File: src/rtl/afu_pll_ctrl_pkg.sv
// Shared types for the AFU PLL lock supervisor: FSM state encoding and sizing helpers.
package afu_pll_ctrl_pkg;

  typedef enum logic [2:0] {
    ST_RESET_PLL = 3'd0,
    ST_WAIT_LOCK = 3'd1,
    ST_STABILIZE = 3'd2,
    ST_RUN       = 3'd3,
    ST_FAIL      = 3'd4
  } pll_ctrl_state_t;

  localparam int LOSS_CNT_W = 8;

  function automatic int max3(input int a, input int b, input int c);
    int m;
    m = (a > b) ? a : b;
    return (m > c) ? m : c;
  endfunction

endpackage

File: src/rtl/afu_sync2.sv
// Two-flop synchronizer for a single asynchronous level into the clk domain.
module afu_sync2 (
  input  logic clk,
  input  logic resetb,
  input  logic d,
  output logic q
);

  logic sync_p0;
  logic sync_p1;

  always_ff @(posedge clk or negedge resetb) begin
    if (!resetb) begin
      sync_p0 <= 1'b0;
      sync_p1 <= 1'b0;
    end else begin
      sync_p0 <= d;
      sync_p1 <= sync_p0;
    end
  end

  assign q = sync_p1;

endmodule

File: src/rtl/afu_pll_ctrl.sv
// PLL lock supervisor: pulses PLL reset, waits for lock with bounded retries,
// qualifies lock stability, then releases the AFU reset; re-sequences on loss or request.
module afu_pll_ctrl
  import afu_pll_ctrl_pkg::*;
#(
  parameter int RST_CYCLES    = 16,
  parameter int LOCK_TIMEOUT  = 4096,
  parameter int STABLE_CYCLES = 256,
  parameter int MAX_RETRIES   = 3
) (
  input  logic                               clk,
  input  logic                               resetb,
  input  logic                               pll_locked,
  input  logic                               relock_req,
  output logic                               pll_rst,
  output logic                               afu_resetb,
  output logic                               ready,
  output logic                               fail,
  output logic [$clog2(MAX_RETRIES+1)-1:0]   retry_cnt,
  output logic [LOSS_CNT_W-1:0]              lock_loss_cnt
);

  localparam int RETRY_W = $clog2(MAX_RETRIES + 1);
  localparam int TIMER_W = $clog2(max3(RST_CYCLES, LOCK_TIMEOUT, STABLE_CYCLES));

  localparam logic [TIMER_W-1:0] RST_LAST    = TIMER_W'(RST_CYCLES - 1);
  localparam logic [TIMER_W-1:0] TIMEOUT_LAST = TIMER_W'(LOCK_TIMEOUT - 1);
  localparam logic [TIMER_W-1:0] STABLE_LAST = TIMER_W'(STABLE_CYCLES - 1);
  localparam logic [RETRY_W-1:0] RETRY_MAX   = RETRY_W'(MAX_RETRIES);

  pll_ctrl_state_t          state, state_nxt;
  logic [TIMER_W-1:0]       timer, timer_nxt;
  logic [RETRY_W-1:0]       retry_nxt;
  logic [LOSS_CNT_W-1:0]    loss_nxt;
  logic                     lock_s;

  afu_sync2 u_lock_sync (
    .clk    (clk),
    .resetb (resetb),
    .d      (pll_locked),
    .q      (lock_s)
  );

  always_ff @(posedge clk or negedge resetb) begin
    if (!resetb) begin
      state         <= ST_RESET_PLL;
      timer         <= '0;
      retry_cnt     <= '0;
      lock_loss_cnt <= '0;
      pll_rst       <= 1'b1;
      afu_resetb    <= 1'b0;
      ready         <= 1'b0;
      fail          <= 1'b0;
    end else begin
      state         <= state_nxt;
      timer         <= timer_nxt;
      retry_cnt     <= retry_nxt;
      lock_loss_cnt <= loss_nxt;
      // Outputs are decoded from the next state so they move on the transition edge.
      pll_rst       <= (state_nxt == ST_RESET_PLL) || (state_nxt == ST_FAIL);
      afu_resetb    <= (state_nxt == ST_RUN);
      ready         <= (state_nxt == ST_RUN);
      fail          <= (state_nxt == ST_FAIL);
    end
  end

  always_comb begin
    state_nxt = state;
    timer_nxt = timer + TIMER_W'(1);
    retry_nxt = retry_cnt;
    loss_nxt  = lock_loss_cnt;
    unique case (state)
      ST_RESET_PLL: begin
        if (timer == RST_LAST) state_nxt = ST_WAIT_LOCK;
      end
      ST_WAIT_LOCK: begin
        if (lock_s) begin
          state_nxt = ST_STABILIZE;
        end else if (timer == TIMEOUT_LAST) begin
          if (retry_cnt == RETRY_MAX) begin
            state_nxt = ST_FAIL;
          end else begin
            retry_nxt = retry_cnt + RETRY_W'(1);
            state_nxt = ST_RESET_PLL;
          end
        end
      end
      ST_STABILIZE: begin
        if (!lock_s) state_nxt = ST_WAIT_LOCK;
        else if (timer == STABLE_LAST) state_nxt = ST_RUN;
      end
      ST_RUN: begin
        // Lock loss takes priority over a coincident software request.
        if (!lock_s) begin
          if (lock_loss_cnt != '1) loss_nxt = lock_loss_cnt + LOSS_CNT_W'(1);
          retry_nxt = '0;
          state_nxt = ST_RESET_PLL;
        end else if (relock_req) begin
          retry_nxt = '0;
          state_nxt = ST_RESET_PLL;
        end
      end
      ST_FAIL: begin
        if (relock_req) begin
          retry_nxt = '0;
          state_nxt = ST_RESET_PLL;
        end
      end
      default: state_nxt = ST_RESET_PLL;
    endcase
    if (state_nxt != state) timer_nxt = '0;
  end

endmodule

File: config.mk
export PLATFORM = ihp-sg13g2
export DESIGN_NAME = afu_pll_ctrl
export DESIGN_NICKNAME = d
export VERILOG_FILES = /design/src/rtl/afu_pll_ctrl_pkg.sv /design/src/rtl/afu_sync2.sv /design/src/rtl/afu_pll_ctrl.sv
export SDC_FILE = /design/constraint.sdc
export NUM_CORES = 1
export LEC_CHECK = 0
export CAP_MARGIN = 25
export CORE_MARGIN = 20
export CORE_UTILIZATION = 30
export CTS_CLUSTER_DIAMETER = 80
export DETAILED_ROUTE_END_ITERATION = 6
export DONT_BUFFER_PORTS = 1
export SLEW_MARGIN = 0
export SYNTH_ARGS = -nofsm -noshare
export SYNTH_HDL_FRONTEND = slang
export SYNTH_SLANG_ARGS = --single-unit
File: constraint.sdc
create_clock -name clk -period 1.3 [get_ports clk]
set_input_delay 0.195 -clock clk [delete_from_list [all_inputs] [get_ports clk]]
set_output_delay 0.195 -clock clk [all_outputs]
set_load 0.02 [all_outputs]
==> Yosys cells after proc, flatten, opt, wreduce, memory -nomap -nowiden <==
Cells that the tools add are included.
{ "op_classes": {"n_addsub": 3, "n_eq_ne": 15, "mux": 16, "bitwise": 1, "n_reduce_logical": 6} }
{ "ops": {"columns": ["operator", "n"], "rows": [
  ["3-bit two-way mux", 8],
  ["3-bit one-hot mux with 5 select lines", 1],
  ["12-bit by 1-bit adder with 12-bit output, second input constant", 1],
  ["12-bit == test, second input constant", 1],
  ["12-bit by 4-bit == test with 1-bit output, second input constant", 1],
  ["12-bit by 8-bit == test with 1-bit output, second input constant", 1],
  ["12-bit two-way mux", 1],
  ["2-bit two-way mux", 5],
  ["3-bit by 2-bit == test with 1-bit output, second input constant", 3],
  ["8-bit by 1-bit adder with 8-bit output, second input constant", 1],
  ["8-bit inequality test, second input constant", 1],
  ["3-bit == test, second input constant", 2],
  ["3-bit logical NOT", 2],
  ["2-bit inequality test, second input constant", 3],
  ["2-bit one-hot mux with 3 select lines", 1],
  ["4-bit AND reduction", 1],
  ["3-bit by 1-bit == test with 1-bit output, second input constant", 1],
  ["3-bit inequality test", 1],
  ["3-bit AND reduction", 1],
  ["3-bit nonzero test", 1],
  ["2-bit by 1-bit adder with 2-bit output, second input constant", 1],
  ["2-bit == test, second input constant", 1],
  ["1-bit logical OR", 1],
  ["1-bit inverter", 1]
]} }
{ "word_totals": {"ff_bits": 30, "in_bits": 4, "out_inout_bits": 14, "elab_cells": 50} }

==> Logic depth before layout (Yosys ltp) <==
Gate-level depths: netlist of the first run.
{ "logic_depth": {"depth_word": 7, "ltp_mapped": 7, "mapped_depth_nobuf": 5} }

==> Cells and area by module <==
Synthesis of the first run repeated with hierarchy kept, for this count alone.
{ "hier_totals": {"hier_cells": 146, "area_unflattened_um2": 2639.9} }
{ "modules_own_cells": {"columns": ["mod", "n_inst", "cells_each", "area_per_inst_um2"], "rows": [
  ["afu_pll_ctrl", 1, 144, 2541.9],
  ["afu_sync2", 1, 2, 98.0]
]} }

==> Least setup slack after synthesis of the first run <==
Ideal clock, no wire load.
{ "synth_path": {"path_type": "register to register", "start": "register timer[0]", "end": "register retry_cnt[0]", "setup_ns": 0.126, "arrival_ns": 0.933, "required_time_ns": 1.174, "slack_ns": 0.242, "path_stages_with_launch": 7, "cell_sequence": "dfrbpq_1 and4_1 buf_8 and4_2 nand3_1 o21ai_1 a22oi_1"} }
{ "synth_via": {"elab_chain_cells": 3} }
{ "synth_rtl": {"columns": ["element", "line", "rtl"], "rows": [
  ["from (decl)", "afu_pll_ctrl.sv:32", "logic [TIMER_W-1:0] timer, timer_nxt;"],
  ["from (signal assigned)", "afu_pll_ctrl.sv:56", "timer <= timer_nxt;"],
  ["12-bit == test", "afu_pll_ctrl.sv:79", "end else if (timer == TIMEOUT_LAST) begin"],
  ["2-bit inequality test (no source line)", null, null],
  ["4-bit AND reduction (no source line)", null, null],
  ["to (signal assigned)", "afu_pll_ctrl.sv:57", "retry_cnt <= retry_nxt;"],
  ["to (decl)", "afu_pll_ctrl.sv:19", "output logic [$clog2(MAX_RETRIES+1)-1:0] retry_cnt,"]
]} }
Every way passes these cells.
A chain may end at the register's enable or synchronous reset.

==> Worst setup path after layout of the first run <==
{ "layout_path": {"start": "register timer[0]", "end": "register timer[9]"} }
{ "layout_via": {"elab_chain_cells": 6} }
{ "layout_rtl": {"columns": ["element", "line", "rtl"], "rows": [
  ["12-bit by 8-bit == test with 1-bit output / 12-bit == test (equally long branches)", "afu_pll_ctrl.sv:90, afu_pll_ctrl.sv:79", null],
  ["3-bit two-way mux, on equally long branches", "afu_pll_ctrl.sv:90, afu_pll_ctrl.sv:79", null],
  ["3-bit two-way mux, on equally long branches", "afu_pll_ctrl.sv:89, afu_pll_ctrl.sv:77", null],
  ["3-bit one-hot mux with 5 select lines", "afu_pll_ctrl.sv:72", "unique case (state)"],
  ["3-bit inequality test", "afu_pll_ctrl.sv:111", "if (state_nxt != state) timer_nxt = '0;"],
  ["12-bit two-way mux *", "afu_pll_ctrl.sv:111", null],
  ["via timer_nxt[9]", "afu_pll_ctrl.sv:32", null]
]} }
The timed path passes the listed nets; every way through them passes the cells marked *.

==> results.toml, run 1 <==
[floorplan]
io_pins = 18
die_area_mm2 = 0.0183
tap-cell-count = 0
start_util_pct = 31.6
die_h_um = 135
rows = 24
coreArea_mm2 = 0.00862
die_w_um = 135

[critical_path]
timing.rr.end = "timer[9]"
critPathLaunchType = "flip-flop"
worstReg2RegStart = "timer[0]"
worst-path-max-fanout = 7
endpoint_kind = "flip-flop"
reg2reg_depth = 6
criticalPathCategory = "flip-flop to flip-flop"
required_ns = 1.39
arrival_ns = 1.29
r2r_setup_slack_ns = 0.1

[sta]
period_share_pct = 92.4
hold_slack_ns = 0.0777
drv_fanout = 0
slew_viol_final = 0
slew_headroom_pct = 89.1
rsz0062_at_grt = "no"
tightestPinTransition_ns = 0.274
setup_viol = 0
max_clock_freq_mhz = 833
hold_violations = 0
fin_skew_ns = 0.00365
setup_tns_ns = 0
period_needed_ns = 1.20

[clock_tree]
cts_buffers = 9
cts_buffer_depth = 2
clkSlewWorstSetupHoldPaths_ns = 0.04
cts.sinks = 29
ctsHtreeMaxLevel = 3
cts_tree = "built"
worstSkewPairLatency_ns = 0.21
cts-root-buf = "buf_4"

[route]
wire_per_inst_um = 23.2
drt-total-wl_um = 4170
drc = 0
wl_metal2_um = 2240
wl_metal3_um = 1870
vias_per_cell = 6.39
drtPass1Iterations = 4
top_layer_used = "Metal4"
dr.first_iter.drc_count = 62
vias = 1151
postRouteAntennaNets = 0
wl_metal4_um = 57

[power_and_ir_drop]
finalPower_mw = 2.49
ir_worst_vdd_mv = 9.20
leakage_nw = 368
power.density_mw_per_mm2 = 849

[final_layout]
fillers = 550
drive_gt1_share_pct = 8.89
area_growth_pct = 7.25
design_area_mm2 = 0.00293
nets = 183
antenna_cells = 0

[global_route]
grt_max_degree = 30
grt_pass1_wl_um = 6680
grt_remaining_overflow = 0
grt_pass1_vias = 1196
grt_util_all_layers_pct = 3.27
antenna_found_initial = 0

[run]
cap_violations = 0

[outcome]
status = "completed"

[synthesis]
syn-num-nets = 161
syn_inst = 157
syn_area_per_cell_um2 = 17.4
synth-main-ff-cell = "dfrbpq_1"
synth_cell_types = 31
ys_ff_latch = 29
yosys_warnings = 1
ys_seq_area_share_pct = 52.1
syn_area_mm2 = 0.00273

[placement]
gp_congestion = 0.461
dp_hpwl_um = 3040
port_buffers = 0
placed_area_mm2 = 0.00275

[hold_path]
hp-class = "primary input to async pin"
[power breakdown]
part	internal [mW]	switching, mW	total (mW)
clock	0.259	0.205	0.464
combinational	0.225	0.288	0.514
sequential	1.41	0.0961	1.51
[cells in the mapped netlist, types with 2 or more instances]
library cell,number,area share [%]
inv_1,9,1.8
and4_2,2,1.2
nor4_1,2,0.80
and4_1,2,1.1
nor3_1,3,1.0
dfrbpq_1,29,52
nand4_1,6,2.4
a21oi_1,12,4.0
o21ai_1,9,3.0
nor2_1,11,2.9
buf_1,2,0.53
or3_1,2,0.93
and2_1,3,1.0
a22oi_1,5,2.0
xnor2_1,8,4.3
nand3b_1,2,0.93
nand3_1,11,3.7
buf_8,2,1.7
nor2b_1,4,1.3
nand2_1,11,2.9
xor2_1,9,4.8
or4_1,2,1.1
nand2b_1,3,1.0
[placed cells by master (no fill, tap or decap), types with 3 or more instances in the layout]
| master | count |
|---|---|
| buf_1 | 15 |
| inv_1 | 12 |
| nand4_1 | 6 |
| nor2b_1 | 4 |
| o21ai_1 | 9 |
| buf_4 | 9 |
| a21oi_1 | 12 |
| nor3_1 | 3 |
| and4_2 | 3 |
| and2_1 | 3 |
| a22oi_1 | 5 |
| xnor2_1 | 8 |
| nor2_1 | 11 |
| nand2b_1 | 3 |
| nand2_1 | 11 |
| xor2_1 | 9 |
| dfrbpq_1 | 29 |
| nand3_1 | 11 |
[registers in the layout (all words and copies together) (netlist names)]
register             flops
state                    2
u_lock_sync.q            1
u_lock_sync.sync_p0      1
lock_loss_cnt            8
fail                     1
retry_cnt                2
ready                    1
timer                   12
pll_rst                  1
[through the flow]
stage / std cells / utilization (%) / setup slack, ns
after floorplan: 157 / - / 0.242
after global placement: 165 / 31.8 / 0.0399
after detailed placement: 165 / 31.8 / 0.0228
after CTS: 177 / 33.5 / 0.00705
after global routing: 180 / 33.9 / 0.0151
final: 180 / 33.9 / 0.0991
[critical path, cell delays in order (launching register included)]
cell,delay (ns)
dfrbpq_1,0.25
and4_2,0.26
nand4_1,0.13
o21ai_1,0.13
buf_2,0.12
buf_1,0.11
a21oi_1,0.07
[routing by layer]
metal   GRT usage, %  vias to the layer above
Metal3          5.32                       14
Metal2          8.08                      519
Metal5             0                        -
Metal4             0                        0
Metal1             -                      618
[cells by family (layout without fill, tap and decap cells)]
| kind of cell | Yosys count | in the layout | synth area share (%) |
|---|---|---|---|
| simple gates | 69 | 69 | 24.5 |
| buf+inv | 15 | 38 | 4.92 |
| compound gates | 27 | 27 | 9.44 |
| flops | 29 | 29 | 52.1 |
| xor+xnor | 17 | 17 | 9.04 |
[timing repair]
item | 4_1_cts | 5_1_grt
hold buffers | 0 | 1
hold endpoints to repair | 0 | 1
setup buffers | 0 | 2
endpoints found under the setup margin | 0 | 12
gates resized for setup | 0 | 1
[final cells by class]
class	count	area, um2	area share (%)
clock inverters	3	16.3	0.558
clock buffers	9	131	4.46
multi-input cells	113	1180	40.2
repair buffers	17	134	4.59
flip-flops and latches	29	1420	48.5
inverters	9	49.0	1.67
[worst max path at each step]
stage / to / from
6_report: timer[9] / timer[0]
4_1_cts: timer[3] / timer[0]
3_3_place_gp: timer[3] / timer[0]
5_1_grt: timer[9] / timer[0]
3_5_place_dp: timer[2] / timer[0]
2_1_floorplan: retry_cnt[0] / timer[0]
Power figures use the tool's default switching activity.
==> run 2, diff against run 1 <==
--- a/config.mk
+++ b/config.mk
@@ -6,6 +6,7 @@
 export NUM_CORES = 1
 export LEC_CHECK = 0
 export CAP_MARGIN = 25
+export CORE_ASPECT_RATIO = 1.5
 export CORE_MARGIN = 20
 export CORE_UTILIZATION = 30
 export CTS_CLUSTER_DIAMETER = 80
==> constraint.sdc (replaced) <==
create_clock -name clk -period 1.25 [get_ports clk]
set_input_delay 0.1875 -clock clk [delete_from_list [all_inputs] [get_ports clk]]
set_output_delay 0.1875 -clock clk [all_outputs]
set_load 0.02 [all_outputs]
==> run 2 against run 1 <==
Against the previous run:
- setup slack better by 0.0099 ns
- clock power up 5.4%
- global-route usage up 0.32 points
- final cell count up 5.0%
- total power up 4.7%
- critical path type unchanged
- largest cell class unchanged
==> results.toml, run 2 (synthesis results as in run 1) <==
[outcome]
status = "completed"

[placement]
dp_hpwl_um = 3310
placed_area_mm2 = 0.00279
placed_cells = 171
port_buffers = 0
pre_cts_ws_ns = 0.0475
gp_congestion = 0.474

[sta]
rsz0062_at_grt = "no"
drv_fanout = 0
setup_tns_ns = 0
slew_viol_final = 0
setup_viol = 0
fin_skew_ns = 0.00523
period_share_pct = 91.3
period_needed_ns = 1.14
hold_violations = 0
fin_ws_ns = 0.109
slew_headroom_pct = 91.7
max_clock_freq_mhz = 876
hold_slack_ns = 0.0705
tightestPinTransition_ns = 0.207

[power_and_ir_drop]
leakage_nw = 370
power.density_mw_per_mm2 = 870
finalPower_mw = 2.60
ir_worst_vdd_mv = 6.30

[global_route]
grt_pass1_wl_um = 6990
grt_remaining_overflow = 0
grt_util_metal2_pct = 10.3
grt_max_degree = 30
grt_util_all_layers_pct = 3.59
antenna_found_initial = 0
grt_use_metal3_pct = 4.82
use_metal4_pct = 0
grt_pass1_vias = 1118
top_usage_layer = "Metal2"

[floorplan]
coreArea_mm2 = 0.00876
tap-cell-count = 0
die_w_um = 118
die_area_mm2 = 0.0185
start_util_pct = 31.1
rows = 30
die_h_um = 157
io_pins = 18

[clock_tree]
cts_tree = "built"
cts_buffer_depth = 2
cts-root-buf = "buf_4"
ctsHtreeMaxLevel = 3
worstSkewPairLatency_ns = 0.22
clkSlewWorstSetupHoldPaths_ns = 0.04
cts.sinks = 29
cts_buffers = 9

[final_layout]
largest_registers = "timer x12, lock_loss_cnt x8"
top_register = "timer"
area_growth_pct = 9.64
largest_register_ffs = 12
final_common_cell = "dfrbpq_1"
fin_util_pct = 34.1
final_cell_mix = "dfrbpq_1 (29), buf_1 (24), inv_1 (12), a21oi_1 (12)"
drive_gt1_share_pct = 8.47
nets = 192
antenna_cells = 0
final_cells = 189
fillers = 577
design_area_mm2 = 0.00299

[route]
wl_metal2_um = 2600
drc = 0
wl_metal4_um = 122
vias = 1187
wire_per_inst_um = 23.8
wl_metal3_um = 1780
drt-total-wl_um = 4510
drtPass1Iterations = 4
vias_per_cell = 6.28
postRouteAntennaNets = 0
dr.first_iter.drc_count = 52

[critical_path]
worstReg2RegStart = "timer[1]"
reg2reg_depth = 5
timing.rr.end = "retry_cnt[0]"
arrival_ns = 1.23
endpoint_kind = "flip-flop"
critPathLaunchType = "flip-flop"
criticalPathCategory = "flip-flop to flip-flop"
worst-path-max-fanout = 7
required_ns = 1.34
r2r_setup_slack_ns = 0.11

[hold_path]
hp-class = "primary input to async pin"

[run]
cap_violations = 0
run 2: worst max path at each step:
stage / from / end / slack, ns
5_1_grt: timer[1] / retry_cnt[0] / 0.01
3_3_place_gp: timer[1] / timer[10] / 0.09
2_1_floorplan: timer[0] / retry_cnt[0] / 0.19
4_1_cts: timer[1] / timer[5] / 0.03
3_5_place_dp: timer[1] / timer[10] / 0.05
6_report: timer[1] / retry_cnt[0] / 0.11
run 2: report_power, final:
group	internal (mW)	switching [mW]
Combinational	0.239	0.321
Clock	0.270	0.219
Sequential	1.47	0.0860
Total	1.98	0.626
run 2: cell type report:
type | instances | area [um2] | share of cell area (%)
clock buffers | 9 | 131 | 4.37
clock inverters | 3 | 16.3 | 0.546
inverters | 9 | 49.0 | 1.64
multi-input cells | 113 | 1180 | 39.3
flip-flops and latches | 29 | 1420 | 47.5
repair buffers | 26 | 200 | 6.67
run 2: critical path, cell delays in order, from the launching register on:
cell,delay (ns)
dfrbpq_1,0.23
and4_2,0.24
and4_2,0.23
nand3_1,0.12
o21ai_1,0.12
a22oi_1,0.09
run 2: repair_timing:
item | CTS | global route
setup endpoints to repair | 0 | 10
endpoints found under the hold margin | 1 | 0
setup buffers | 0 | 5
gates resized for setup | 0 | 2
hold buffers | 1 | 0
run 2: routing by layer:
metal	vias to the layer above	part of all wire [%]
Metal1	635	-
Metal2	536	58
Metal3	16	40
Metal4	0	2.7
Metal5	-	0
